### src/rtl/lsu_pkg.sv
// Shared load/store definitions: memop codes, sequencer states and the
// request legality rule used by the LSU and the future fetch-side checker.
package lsu_pkg;

    localparam logic [2:0] MOP_B  = 3'b000;
    localparam logic [2:0] MOP_H  = 3'b001;
    localparam logic [2:0] MOP_W  = 3'b010;
    localparam logic [2:0] MOP_BU = 3'b100;
    localparam logic [2:0] MOP_HU = 3'b101;

    localparam logic [2:0] S_IDLE   = 3'd0;
    localparam logic [2:0] S_LD_RD  = 3'd1;
    localparam logic [2:0] S_LD_CAP = 3'd2;
    localparam logic [2:0] S_ST_RD  = 3'd3;
    localparam logic [2:0] S_ST_WR  = 3'd4;
    localparam logic [2:0] S_RESP   = 3'd5;

    typedef struct packed {
        logic       we;
        logic [2:0] op;
        logic [4:0] rd;
    } lsu_ctl_t;

    // Unsigned memops only make sense for loads.
    function automatic logic lsu_illegal(
        input logic       we,
        input logic [2:0] op,
        input logic [1:0] lo
    );
        logic bad;
        case (op)
            MOP_B:   bad = 1'b0;
            MOP_H:   bad = lo[0];
            MOP_W:   bad = |lo;
            MOP_BU:  bad = we;
            MOP_HU:  bad = we | lo[0];
            default: bad = 1'b1;
        endcase
        return bad;
    endfunction

endpackage

### src/rtl/lsu_align_chk.sv
// Combinational memop legality check (alignment, opcode, store signedness).
module lsu_align_chk
    import lsu_pkg::*;
(
    input  logic       we,
    input  logic [2:0] op,
    input  logic [1:0] addr_lo,
    output logic       illegal
);

    assign illegal = lsu_illegal(we, op, addr_lo);

endmodule

### src/rtl/lsu_dmem_seq.sv
// Load/store sequencer between execute and dmem: read edge, merge read,
// write edge. Optional counters under `LSU_DMEM_STATS_EN.
module lsu_dmem_seq
    import lsu_pkg::*;
#(
    parameter int ADDR_W = 32,
    parameter int DATA_W = 32,
    parameter int MEM_AW = 15
) (
    input  logic              clk,
    input  logic              reset,
    input  logic              req_valid,
    output logic              req_ready,
    input  logic              req_we,
    input  logic [2:0]        req_op,
    input  logic [ADDR_W-1:0] req_addr,
    input  logic [DATA_W-1:0] req_wdata,
    input  logic [4:0]        req_rd,
    output logic              resp_valid,
    input  logic              resp_ready,
    output logic [DATA_W-1:0] resp_rdata,
    output logic [4:0]        resp_rd,
    output logic              resp_err,
    output logic [ADDR_W-1:0] dmemaddr,
    output logic [DATA_W-1:0] dmemdatain,
    output logic [2:0]        dmemop,
    output logic              dmemwe,
    output logic              dmemrden,
    output logic              dmemwren,
    input  logic [DATA_W-1:0] dmemdataout
`ifdef LSU_DMEM_STATS_EN
    ,
    output logic [31:0]       stat_loads,
    output logic [31:0]       stat_stores,
    output logic [31:0]       stat_errs
`endif
);

    // dmem only decodes the byte offset plus MEM_AW word bits.
    localparam logic [ADDR_W-1:0] AMASK =
        ADDR_W'((64'd1 << (MEM_AW + 2)) - 64'd1);

    logic [2:0]        state_q, state_d;
    lsu_ctl_t          ctl_q, ctl_d;
    logic [ADDR_W-1:0] addr_q, addr_d;
    logic [DATA_W-1:0] wdata_q, wdata_d;
    logic [DATA_W-1:0] rdata_q, rdata_d;
    logic              err_q, err_d;
    logic              illegal;

    lsu_align_chk u_chk (
        .we      (req_we),
        .op      (req_op),
        .addr_lo (req_addr[1:0]),
        .illegal (illegal)
    );

    always_comb begin
        state_d = state_q;
        ctl_d   = ctl_q;
        addr_d  = addr_q;
        wdata_d = wdata_q;
        rdata_d = rdata_q;
        err_d   = err_q;
        case (state_q)
            S_IDLE: begin
                if (req_valid) begin
                    ctl_d   = '{we: req_we, op: req_op, rd: req_rd};
                    addr_d  = req_addr;
                    wdata_d = req_wdata;
                    rdata_d = '0;
                    err_d   = illegal;
                    if (illegal)     state_d = S_RESP;
                    else if (req_we) state_d = S_ST_RD;
                    else             state_d = S_LD_RD;
                end
            end
            S_LD_RD:  state_d = S_LD_CAP;
            S_LD_CAP: begin
                rdata_d = dmemdataout;
                state_d = S_RESP;
            end
            S_ST_RD:  state_d = S_ST_WR;
            S_ST_WR:  state_d = S_RESP;
            S_RESP: begin
                if (resp_ready) state_d = S_IDLE;
            end
            default:  state_d = S_IDLE;
        endcase
    end

    always_ff @(posedge clk or negedge reset) begin
        if (!reset) begin
            state_q <= S_IDLE;
            ctl_q   <= '{we: 1'b0, op: MOP_W, rd: 5'd0};
            addr_q  <= '0;
            wdata_q <= '0;
            rdata_q <= '0;
            err_q   <= 1'b0;
        end else begin
            state_q <= state_d;
            ctl_q   <= ctl_d;
            addr_q  <= addr_d;
            wdata_q <= wdata_d;
            rdata_q <= rdata_d;
            err_q   <= err_d;
        end
    end

    assign req_ready  = (state_q == S_IDLE);
    assign resp_valid = (state_q == S_RESP);
    assign resp_rdata = rdata_q;
    assign resp_rd    = ctl_q.rd;
    assign resp_err   = err_q;

    assign dmemaddr   = addr_q & AMASK;
    assign dmemdatain = wdata_q;
    assign dmemop     = ctl_q.op;
    assign dmemwe     = (state_q == S_ST_RD) | (state_q == S_ST_WR);
    assign dmemrden   = (state_q == S_LD_RD) | (state_q == S_ST_RD);
    assign dmemwren   = (state_q == S_ST_WR);

`ifdef LSU_DMEM_STATS_EN
    logic [31:0] ld_cnt_q, ld_cnt_d;
    logic [31:0] st_cnt_q, st_cnt_d;
    logic [31:0] er_cnt_q, er_cnt_d;
    logic        hs;

    assign hs = resp_valid & resp_ready;

    always_comb begin
        ld_cnt_d = ld_cnt_q;
        st_cnt_d = st_cnt_q;
        er_cnt_d = er_cnt_q;
        if (hs) begin
            if (err_q)         er_cnt_d = er_cnt_q + 32'd1;
            else if (ctl_q.we) st_cnt_d = st_cnt_q + 32'd1;
            else               ld_cnt_d = ld_cnt_q + 32'd1;
        end
    end

    always_ff @(posedge clk or negedge reset) begin
        if (!reset) begin
            ld_cnt_q <= '0;
            st_cnt_q <= '0;
            er_cnt_q <= '0;
        end else begin
            ld_cnt_q <= ld_cnt_d;
            st_cnt_q <= st_cnt_d;
            er_cnt_q <= er_cnt_d;
        end
    end

    assign stat_loads  = ld_cnt_q;
    assign stat_stores = st_cnt_q;
    assign stat_errs   = er_cnt_q;
`endif

endmodule

### config.mk
export PLATFORM = asap7
export DESIGN_NAME = lsu_dmem_seq
export DESIGN_NICKNAME = d
export VERILOG_FILES = /design/src/rtl/lsu_pkg.sv /design/src/rtl/lsu_align_chk.sv /design/src/rtl/lsu_dmem_seq.sv
export SDC_FILE = /design/constraint.sdc
export NUM_CORES = 1
export LEC_CHECK = 0
export BUFFER_PORTS_ARGS = -buffer_cell BUFx2_ASAP7_75t_R
export CORE_ASPECT_RATIO = 0.9
export CORE_UTILIZATION = 52
export CORNER = TC
export DETAILED_ROUTE_END_ITERATION = 10
export PLACE_DENSITY = 0.95
export SETUP_SLACK_MARGIN = 10.0
export SLEW_MARGIN = 20
export SYNTH_ARGS = -nofsm -noshare
export SYNTH_HDL_FRONTEND = slang
export SYNTH_SLANG_ARGS = --single-unit
export TNS_END_PERCENT = 1
### constraint.sdc
# times in ps, capacitances in fF
create_clock -name clk -period 500 [get_ports clk]
set_input_delay 25 -clock clk [delete_from_list [all_inputs] [get_ports clk]]
set_output_delay 25 -clock clk [all_outputs]
set_load 1 [all_outputs]
* Word level (Yosys, flattened, before mapping)
Cells that the tools add are included.
Word-level totals: output and inout port bits 110, input bits 109, register bits after elaboration 93, word-level logic and storage cells 37
Operators by class: bitwise logic cells 3, reduce and logical (&&, ||, !) cells 8, equality and inequality tests 11, mux-type cells 8
Operators by type and width (count):
- $pmux 32 s2 | 1
- $mux 32 | 1
- $pmux 3 s5 | 1
- $eq 3x3->1 const B | 4
- $eq 3x2->1 const B | 3
- $mux 3 | 3
- $eq 3x1->1 const B | 2
- $logic_not 3->1 | 2
- $reduce_and 2->1 | 3
- $pmux 1 s5 | 1
- $reduce_or 2->1 | 2
- $or 1x1->1 | 3
- $mux 2 | 1
- $ne 2x1->1 const B | 1
- $ne 2x2->1 const B | 1
- $reduce_bool 2->1 | 1

* Longest topological paths before layout
Gate-level depths: netlist (run 1).
depth in word-level cells 5, mapped depth 5, gate-level depth less buffers 3

* Modules after synthesis
Synthesis (run 1) repeated with hierarchy kept, for this count alone.
Second synthesis, totals: cells, all modules 395, area total of the unflattened synthesis 60.215 µm²
Modules (own cells, without submodules):
- lsu_dmem_seq | sequential area each 35.254 µm², cells an instance 392, times used 1, area an instance 59.880 µm²
- lsu_align_chk | sequential area each 0.000 µm², cells an instance 3, times used 1, area an instance 0.335 µm²

* Worst setup path before layout (run 1)
Ideal clock, no wire load.
path type register to register, start point register state_q[1], end point register rdata_q[10] (netlist: resp_rdata[10]), clock period less this slack 221.7 ps, arrival 200.0 ps, path buffers 1, data required time 478.3 ps, slack 278.3 ps, setup time 21.7 ps, stages on the path, launching flop included 5, cell sequence DFFASRHQNx1 INVx1 OAI21x1 BUFx2 AO32x1
Between the ends: longest elaborated chain between the ends 3, elaborated cells on any way between the ends 6, classes of those cells eq/ne (2); mux (1); reduce/logical (3)
Ends and longest elaborated chain:
- start, declared | line lsu_dmem_seq.sv:43 | logic [2:0] state_q, state_d;
- start signal, assigned | line lsu_dmem_seq.sv:101 | state_q <= state_d;
- $eq 3x2->1 / $logic_not 3->1 (equally long branches) | line lsu_dmem_seq.sv:65 | case (state_q)
- $reduce_bool 2->1 (no line) / $ne 2x2->1 (equally long branches)
- $reduce_and 2->1 (no line)
- end signal, assigned | line lsu_dmem_seq.sv:105 | rdata_q <= rdata_d;
- end, declared | line lsu_dmem_seq.sv:47 | logic [DATA_W-1:0] rdata_q, rdata_d;
Parallel ways exist; a longest one is shown, timed or not. A chain may end at the register's enable or synchronous reset.

* Worst setup path after layout (run 1)
start point register state_q[2], end point register rdata_q[7] (netlist: resp_rdata[7])
The elaborated chain is that of the path after synthesis.

==> impl_metrics.csv, run 1 <==
group,metric,value,unit
sta,setup_viol,0,
clock_network,cts_resized,0,
yosys,syn_area,58.9,um2
yosys,synthTopCellsByArea,"DFFASRHQNx1, AND2x2, INVx1",
detailed_routing,drcViolationCount,0,
critical_path,crit_path_top_delay_cell,"OAI21x1",
placed_design,preCtsSetupSlack,192,ps
critical_path,crit_type,"reg2reg",
power_and_ir_drop,irDropWorstVdd,5390,uV
clock_network,cts_made_buffers,9,
sta,drv_slew,0,
critical_path,path_cells,"AND2x2 > OAI21x1 > AO32x1",
floorplanning,die_x,13.2,um
layout,layout-drive-gt1-share,53.6,%
yosys,avgSynthCellArea,0.150,um2
clock_network,cts_sinks,93,
detailed_routing,drt-vias-per-instance,6.03,
yosys,synth_area_leader_cell,"DFFASRHQNx1",
detailed_routing,drtIter0Drc,68,
yosys,synth_seq_cells,93,
critical_path,max_stage_delay,100,ps
power_and_ir_drop,leakage,60.6,nW
floorplanning,start_util,52.7,%
power_and_ir_drop,pwr-share-clk,13.3,%
placed_design,hpwl,989,um
power_and_ir_drop,swShare,35.0,%
grt,grtUsageTotal,12.3,%
grt,grt_pass1_wl,2560,um
yosys,netlist_instances,393,
yosys,synth_cell_types,23,
sta,min_period,336,ps
placed_design,port_buffers,188,
critical_path,worstPathRequired,555,ps
critical_path,path_max_fanout,33,
grt,overflow,0,
layout,antenna_cells,0,
detailed_routing,postRouteAntennaNets,0,
clock_network,clockBufferDepth,2,
detailed_routing,wl_per_cell,1.82,um
floorplanning,ios,219,
layout,areaGrowthSynthToFinish,48.7,%
floorplanning,dieArea,160,um2
power_and_ir_drop,p_sw,0.000326,W
sta,fin_crit_sh,67.2,%
status,status,"finished clean",
critical_path,arrival,392,ps
yosys,ys_warn_count,1,
floorplanning,die_h,12.1,um
clock_network,cts_root_buf,"BUFx4",
power_and_ir_drop,intPower,0.000604,W
hold_path,worstHoldPathType,"in2reg",
detailed_routing,firstDrtPassIters,4,
critical_path,cp-start-kind,"flip-flop",
floorplanning,core,112,um2
sta,clock_skew,4.46,ps
sta,relSlewSlack,30.3,%
layout,fin_nets,902,
sta,hold_violations,0,
critical_path,endpoint_kind,"flip-flop",
sta,hold_ws,10.5,ps
sta,rsz0062_at_grt,"false",
sta,fmaxAchievable,2.98,GHz
sta,finalSetupTns,0,ps
power_and_ir_drop,p_comb_share,48.3,%
clock_network,clock_latency,63,ps
yosys,synth_top_area_share,59.9,%
yosys,yosysSeqAreaShare,59.9,%
detailed_routing,vias,5256,
detailed_routing,drt-total-wl,1590,um
clock_network,htree_levels,3,
run,maxCapViolations,0,
grt,grt_max_degree,59,
floorplanning,rows,37,
placed_design,place_congestion,0.561,
clock_network,cts_tree,"built",
sta,fin_ws,164,ps
clock_network,clk_pin_slew_worst_paths,27,ps
power_and_ir_drop,p_per_area,10600,mW/mm2
grt,grt_pass1_vias,5231,
power_and_ir_drop,seqPwrFrac,38.4,%
sta,tightest_slew,223,ps
## metrics by stage
stage / power (W) / utilization [%] / cells / cell area (um2)
after global placement: 0.000774 / 68.6 / 728 / 76.6
after CTS: 0.000922 / 78.4 / 872 / 87.6
after global routing: 0.000963 / 78.4 / 872 / 87.6
after detailed placement: 0.000783 / 68.6 / 728 / 76.6
after floorplan: 0.000656 / - / 499 / 63.5
final: 0.000930 / 78.4 / 872 / 87.6
## critical path, delay by kind of cell, from the launching register on
kind	cells	cell delay, ps
flip-flops	1	84
AO/OA/AOI/OAI	2	165
AND/OR/NAND/NOR	1	69
## layer usage
metal / part of all wire (%) / GRT usage (%) / vias up / wire (um)
M1: - / - / 1919 / -
M2: 29 / 24.4 / 2666 / 465
M3: 50 / 26.3 / 547 / 799
M4: 14 / 5.17 / 122 / 230
M5: 5.9 / 4.82 / 2 / 93
M6: 0 / 0 / 0 / 0
M7: 0 / 0 / - / 0
## path summary, 6_finish.rpt
path	start	endpoint	slack, ps	depth (start not counted)
hold reg to reg	resp_rdata[0]	resp_rdata[0]	67	2
hold / removal	req_addr[5]	addr_q[5]	11	4
setup / recovery	state_q[2]	resp_rdata[7]	164	3
max in group asynchronous	reset	state_q[0]	367	5
min in group asynchronous	reset	addr_q[0]	14	4
setup reg to reg	state_q[2]	resp_rdata[7]	164	3
## cells in the final DEF, fill, tap and decap left out, drive strengths merged, types with 2 or more instances in the layout
cell and instances:
TIELO 15, BUF 332, NAND2 2, INV 98
OA211 2, TIEHI 93, AND2 60, AND3 4
AO21 59, DFFASRHQN 93, AO32 32
## synth_stat cells
master,n
DFFASRHQNx1,93
BUFx6f,6
TIEHIx1,1
AND5x1,1
AND2x2,60
AO221x1,1
AO21x2,29
OAI21x1,1
BUFx2,28
OR3x1,1
OA211x2,2
TIELOx1,1
BUFx3,2
INVx2,1
AND3x1,4
AOI21x1,1
AOI22x1,1
NAND2x1,2
INVx1,94
OR4x1,1
AND4x2,1
AO32x1,32
AO21x1,30
## sequential cells by signal, indices dropped and copies added, names as in the netlist
signal and count:
resp_rdata 32, state_q 3, addr_q 17, dmemop 3, resp_err 1, dmemdatain 32
resp_rd 5
## power by group through the flow
| stage | combinational [W] | clock (W) | sequential, W |
|---|---|---|---|
| after detailed placement | 0.000421 | 0 | 0.000362 |
| after global routing | 0.000471 | 0.000131 | 0.000361 |
| after CTS | 0.000442 | 0.000124 | 0.000356 |
| after floorplan | 0.000299 | 0 | 0.000357 |
| after global placement | 0.000414 | 0 | 0.000360 |
| final | 0.000449 | 0.000124 | 0.000357 |
## cells by family (layout without fill, tap and decap cells)
family	count (synthesis)	after routing	synth area share, %
buffers and inverters	131	430	12.3
AOI/OAI and AO/OA	97	97	17.1
DFF	93	93	59.9
and+or+nand+nor	70	70	10.5
other	2	108	0.149
## area by class of cell
class	count	area, um2
multi-input combinational	167	16.3
clock inverter	3	0.219
clock buffer	13	1.44
sequential	93	35.3
tap	74	2.16
fill	434	24.1
inverter	95	4.17
timing repair buffer	319	23.3
tie	108	4.72
## timing repair
| item | 4_1_cts | 5_1_grt |
|---|---|---|
| hold buffers | 128 | 0 |
| hold endpoints to repair | 138 | 0 |
| setup buffers | 0 | 0 |
Power figures use the tool's default switching activity.
==> run 2, diff against run 1 <==
--- a/config.mk
+++ b/config.mk
@@ -7,10 +7,10 @@
 export LEC_CHECK = 0
 export BUFFER_PORTS_ARGS = -buffer_cell BUFx2_ASAP7_75t_R
 export CORE_ASPECT_RATIO = 0.9
-export CORE_UTILIZATION = 52
+export CORE_UTILIZATION = 48
 export CORNER = TC
 export DETAILED_ROUTE_END_ITERATION = 10
-export PLACE_DENSITY = 0.95
+export PLACE_DENSITY = 0.93
 export SETUP_SLACK_MARGIN = 10.0
 export SLEW_MARGIN = 20
 export SYNTH_ARGS = -nofsm -noshare
==> constraint.sdc (replaced) <==
# times in ps, capacitances in fF
create_clock -name clk -period 330 [get_ports clk]
set_input_delay 16.5 -clock clk [delete_from_list [all_inputs] [get_ports clk]]
set_output_delay 16.5 -clock clk [all_outputs]
set_load 1 [all_outputs]
==> run 2 against run 1 <==
Compared with the run above:
- maximum frequency up 12%
- largest cell class unchanged
- cell count grew 1.4%
- first-iteration DRC count up 110%
- combinational power up 55%
- non-clock buffer count up 10
- worst hold slack got worse by 8.3 ps
- clock power increased by 64%
- clock skew is 0.35 ps lower
- worst setup slack got worse by 130 ps
- register-to-register slack lost 130 ps
- critical path depth is 1 higher
==> impl_metrics.csv, run 2 (synthesis results as in run 1) <==
group,metric,value,unit
critical_path,r2r-start,"state_q[2]",
layout,antenna_cells,0,
placed_design,place_congestion,0.571,
floorplanning,start_util,49.4,%
grt,grt.m2_usage,23.1,%
hold_path,worstHoldPathType,"in2reg",
sta,min_period,300,ps
grt,grt_pass1_wl,2520,um
floorplanning,core,119,um2
power_and_ir_drop,p_comb_share,48.6,%
grt,globalRoute.busiestLayer,"M3",
grt,grt_pass1_vias,5286,
clock_network,clk_pin_slew_worst_paths,27,ps
power_and_ir_drop,p_per_area,16200,mW/mm2
clock_network,clockBufferDepth,2,
sta,drv_slew,0,
grt,grt_max_degree,59,
power_and_ir_drop,pwr-share-clk,14.1,%
placed_design,port_buffers,188,
detailed_routing,drt-total-wl,1670,um
clock_network,cts_root_buf,"BUFx4",
placed_design,placedCellCount,735,
critical_path,endpoint_kind,"flip-flop",
grt,grtUsageTotal,11.8,%
sta,rsz0062_at_grt,"false",
layout,layout-drive-gt1-share,54.2,%
grt,use_m3,25.1,%
detailed_routing,postRouteAntennaNets,0,
critical_path,path_cells,"AND4x2 > BUFx3 > AND2x2 > AO21x1",
hold_path,worstHoldStart,"req_addr[15]",
layout,final_cells,884,
clock_network,clock_latency,63,ps
critical_path,path_max_fanout,58,
sta,finalSetupTns,0,ps
sta,fmaxAchievable,3.34,GHz
layout,final_common_cell,"BUFx2",
grt,overflow,0,
layout,areaGrowthSynthToFinish,50.7,%
floorplanning,die_h,12.5,um
clock_network,htree_levels,3,
detailed_routing,vias,5418,
detailed_routing,drtIter0Drc,142,
sta,setup_viol,0,
power_and_ir_drop,leakage,62.3,nW
detailed_routing,firstDrtPassIters,4,
power_and_ir_drop,irDropWorstVdd,5570,uV
critical_path,cp-start-kind,"flip-flop",
sta,hold_violations,0,
clock_network,cts_resized,0,
power_and_ir_drop,swShare,34.6,%
critical_path,crit_type,"reg2reg",
placed_design,hpwl,1020,um
grt,grtUsagem4,5.04,%
power_and_ir_drop,seqPwrFrac,37.3,%
sta,relSlewSlack,30.1,%
layout,fin_nets,912,
status,status,"finished clean",
floorplanning,dieArea,171,um2
critical_path,worstPathRequired,375,ps
sta,clock_skew,4.11,ps
detailed_routing,drcViolationCount,0,
critical_path,arrival,345,ps
run,maxCapViolations,0,
clock_network,cts_sinks,93,
floorplanning,ios,219,
critical_path,max_stage_delay,83,ps
critical_path,crit_path_top_delay_cell,"DFFASRHQNx1",
critical_path,r2r_slack,30,ps
clock_network,cts_tree,"built",
detailed_routing,drt-vias-per-instance,6.13,
floorplanning,rows,38,
clock_network,cts_setup_buffers,0,
layout,final_cell_mix,"BUFx2, INVx1, DFFASRHQNx1, TIEHIx1, AND2x2",
floorplanning,die_x,13.7,um
sta,tightest_slew,224,ps
power_and_ir_drop,p_sw,0.000498,W
power_and_ir_drop,intPower,0.000940,W
sta,fin_crit_sh,90.8,%
critical_path,critPathLaunch,"state_q[2]",
detailed_routing,wl_per_cell,1.89,um
clock_network,cts_made_buffers,9,
run 2: metrics by stage:
step                instance area [um2]  utilization, %  power, W  hold slack [ps]  setup slack, ps
finish                             88.7            74.5   0.00144             2.18             30.5
CTS                                88.5            74.3   0.00143            0.890             46.5
global placement                   77.2            64.8   0.00118             31.4             59.3
detailed placement                 77.2            64.8   0.00120             32.2             53.2
global route                       88.7            74.5   0.00149           -0.826             26.4
floorplan                          63.5               -  0.000994            -10.2              108
run 2: path summary, 6_finish.rpt:
kind,depth (start not counted),end
max,4,addr_q[2]
min,4,addr_q[15]
max reg2reg,4,addr_q[2]
min reg2reg,2,resp_rdata[0]
max in group asynchronous,5,resp_rdata[0]
min in group asynchronous,5,dmemdatain[23]
run 2: what timing repair did:
item | 4_1_cts | 5_1_grt
hold buffers | 129 | 4
endpoints found under the hold margin | 142 | 4
endpoints found under the setup margin | 0 | 0
run 2: power groups by stage:
stage | logic (W) | clock network, W | registers [W]
global route | 0.000731 | 0.000214 | 0.000543
floorplan | 0.000453 | 0 | 0.000541
detailed placement | 0.000653 | 0 | 0.000546
finish | 0.000698 | 0.000203 | 0.000537
CTS | 0.000684 | 0.000205 | 0.000536
global placement | 0.000640 | 0 | 0.000542
run 2: metal layers:
metal / vias to the layer above / wire length [um]
M4: 128 / 283
M6: 0 / 0
M1: 1939 / -
M2: 2754 / 453
M3: 595 / 831
M7: - / 0
M5: 2 / 104
run 2: final cells by class:
type	count	area, um2
multi-input cells	167	16.3
clock inverters	2	0.160
well taps	76	2.22
inverters	95	4.17
clock buffers	14	1.72
tie cells	108	4.72
fillers	503	30.4
flip-flops and latches	93	35.3
repair buffers	329	24.2
run 2: worst max-delay path, delay by kind of cell, from the launching register on:
family          cells  cell delay (ps)
simple gates        2               92
flops               1               83
buf+inv             1               53
compound gates      1               17
==> run 3, diff against run 2 <==
--- a/config.mk
+++ b/config.mk
@@ -5,9 +5,10 @@
 export SDC_FILE = /design/constraint.sdc
 export NUM_CORES = 1
 export LEC_CHECK = 0
+export ABC_AREA = 1
 export BUFFER_PORTS_ARGS = -buffer_cell BUFx2_ASAP7_75t_R
 export CORE_ASPECT_RATIO = 0.9
-export CORE_UTILIZATION = 48
+export CORE_UTILIZATION = 49
 export CORNER = TC
 export DETAILED_ROUTE_END_ITERATION = 10
 export PLACE_DENSITY = 0.93
==> run 3 against run 2 <==
Compared with the run above:
- maximum frequency fell by 5.7%
- total power rose by 7.1%
- via count rose by 14%
- critical path depth did not move
- flip-flop and latch count did not move
- critical endpoint is now resp_rdata[22]
- worst hold slack improved by 0.70 ps
- worst setup slack got worse by 18 ps
- sequential share of layout area fell by 3.2 points
- die area rose by 2.8%
- sequential power rose by 11%
- clock-buffer cell count fell by 1
- clock power barely moved
==> impl_metrics.csv, run 3 <==
group,metric,value,unit
critical_path,ff2ff_path_depth,4,
sta,setup_viol,0,
detailed_routing,postRouteAntennaNets,0,
yosys,synthTopCellsByArea,"DFFASRHQNx1, INVx1, AO21x1",
yosys,netlist_instances,441,
critical_path,endpoint_kind,"flip-flop",
layout,final_cells,993,
power_and_ir_drop,irDropWorstVdd,5230,uV
yosys,synth_most_common_cell,"INVx1",
layout,final_common_cell,"BUFx2",
floorplanning,ios,219,
detailed_routing,vias,6179,
floorplanning,start_util,49.9,%
sta,hold_ws,2.88,ps
detailed_routing,firstDrtPassIters,4,
critical_path,r2r-start,"state_q[1]",
sta,hold_violations,0,
critical_path,path_max_fanout,32,
clock_network,cts_made_buffers,9,
sta,fin_crit_sh,96.2,%
sta,drv_slew,0,
critical_path,arrival,373,ps
floorplanning,dieArea,176,um2
sta,fmaxAchievable,3.15,GHz
floorplanning,core,125,um2
power_and_ir_drop,leakage,65.8,nW
hold_path,worstHoldPathType,"in2reg",
placed_design,port_buffers,188,
floorplanning,die_x,13.9,um
yosys,yosysSeqAreaShare,56.8,%
critical_path,cp-start-kind,"flip-flop",
sta,tightest_slew,196,ps
placed_design,place_congestion,0.577,
clock_network,cts_setup_buffers,0,
hold_path,worstHoldStart,"dmemdataout[13]",
floorplanning,rows,39,
yosys,avgSynthCellArea,0.141,um2
detailed_routing,drtIter0Drc,209,
detailed_routing,drt-total-wl,1970,um
clock_network,clockBufferDepth,2,
run,maxCapViolations,0,
detailed_routing,m3_wirelength,983,um
critical_path,reg2reg_to,"resp_rdata[22]",
status,status,"finished clean",
grt,grt_pass1_wl,2860,um
critical_path,crit_type,"reg2reg",
layout,areaGrowthSynthToFinish,55.6,%
layout,antenna_cells,0,
clock_network,cts_tree,"built",
power_and_ir_drop,p_per_area,15900,mW/mm2
hold_path,min_to,"resp_rdata[13]",
clock_network,cts_root_buf,"BUFx4",
yosys,synth_cell_types,23,
grt,grtUsageTotal,12.8,%
grt,overflow,0,
power_and_ir_drop,total_power,0.00154,W
hold_path,holdPathStages,5,
sta,min_period,317,ps
sta,clock_skew,4.24,ps
detailed_routing,dr_wl_m4,290,um
sta,relSlewSlack,38.9,%
yosys,ys_warn_count,1,
detailed_routing,wl_per_cell,1.98,um
grt,grt_max_degree,63,
placed_design,hpwl,1090,um
detailed_routing,wl_m2,546,um
layout,fin_nets,1020,
yosys,synth_flop_cell,"DFFASRHQNx1",
yosys,async_flop_share,100,%
critical_path,worstPathRequired,385,ps
detailed_routing,drcViolationCount,0,
yosys,synth_area_leader_cell,"DFFASRHQNx1",
yosys,syn_area,62.1,um2
floorplanning,die_h,12.7,um
grt,grt_pass1_vias,5766,
detailed_routing,drt-vias-per-instance,6.22,
sta,finalSetupTns,0,ps
yosys,synth_commonest_cells,"INVx1, DFFASRHQNx1, AO21x1",
placed_design,placedCellCount,780,
yosys,synth_seq_cells,93,
clock_network,clk_pin_slew_worst_paths,27,ps
critical_path,r2r_slack,13,ps
layout,layout-drive-gt1-share,45.2,%
sta,rsz0062_at_grt,"true",
clock_network,cts_sinks,93,
yosys,synth_top_area_share,56.8,%
layout,final_cell_mix,"BUFx2, INVx1, DFFASRHQNx1, TIEHIx1, AO21x1",
clock_network,htree_levels,3,
clock_network,clock_latency,65,ps
==> run 3: cells by family after synthesis <==
kind of cell | Yosys count | synth area share (%)
AND/OR/NAND/NOR | 75 | 11.1
flip-flops | 93 | 56.8
other | 2 | 0.141
AO/OA/AOI/OAI | 102 | 17.8
buffers and inverters | 169 | 14.2
==> run 3: per-layer routing <==
| metal | share of wire (%) | track usage [%] | up-vias |
|---|---|---|---|
| M4 | 15 | 5.17 | 145 |
| M6 | 0 | 0 | 6 |
| M3 | 50 | 27.4 | 649 |
| M2 | 28 | 24.2 | 3187 |
| M7 | 0.10 | 0 | - |
| M5 | 7.3 | 6.16 | 8 |
| M1 | - | - | 2184 |
==> run 3: repair_timing <==
action / in CTS / in global routing
hold endpoints to repair: 135 / 28
gates resized for setup: 0 / 0
setup endpoints to repair: 0 / 9
hold buffers: 160 / 37
==> run 3: through the flow <==
step	setup slack (ps)	utilization, %	instance area [um2]
2_1_floorplan	86.8	-	66.7
3_3_place_gp	38.1	64.5	80.4
3_5_place_dp	29.3	64.5	80.4
4_1_cts	26.6	75.4	93.9
5_1_grt	4.51	77.6	96.6
6_report	12.5	77.6	96.6
==> run 3: final cells by class <==
| type | instances | area (um2) |
|---|---|---|
| clock buffers | 13 | 1.68 |
| clock inverters | 2 | 0.160 |
| fillers | 459 | 27.9 |
| inverters | 129 | 5.66 |
| multi-input cells | 178 | 18.0 |
| flip-flops and latches | 93 | 35.3 |
| well taps | 78 | 2.27 |
| tie cells | 108 | 4.72 |
| repair buffers | 392 | 28.9 |
==> run 3: worst max path at each step <==
stage,from,endpoint,slack (ps),cells past startpoint
floorplan,state_q[2],resp_rdata[10],87,6
global placement,state_q[1],resp_rdata[1],38,4
detailed placement,state_q[1],resp_rdata[12],29,4
CTS,state_q[1],resp_rdata[12],27,4
global route,state_q[1],resp_rdata[22],5,4
finish,state_q[1],resp_rdata[22],13,4
==> run 3: where the power goes <==
group,total [W],internal (W),switching (W)
combinational,0.000739,0.000345,0.000394
clock,0.000205,0.0000974,0.000108
sequential,0.000596,0.000518,0.0000789
==> run 3: critical path, stage by stage (launching register included) <==
cell,delay [ps]
DFFASRHQNx1,82
AND3x4,61
NAND2x2,26
NAND2x1,95
OAI22x1,35
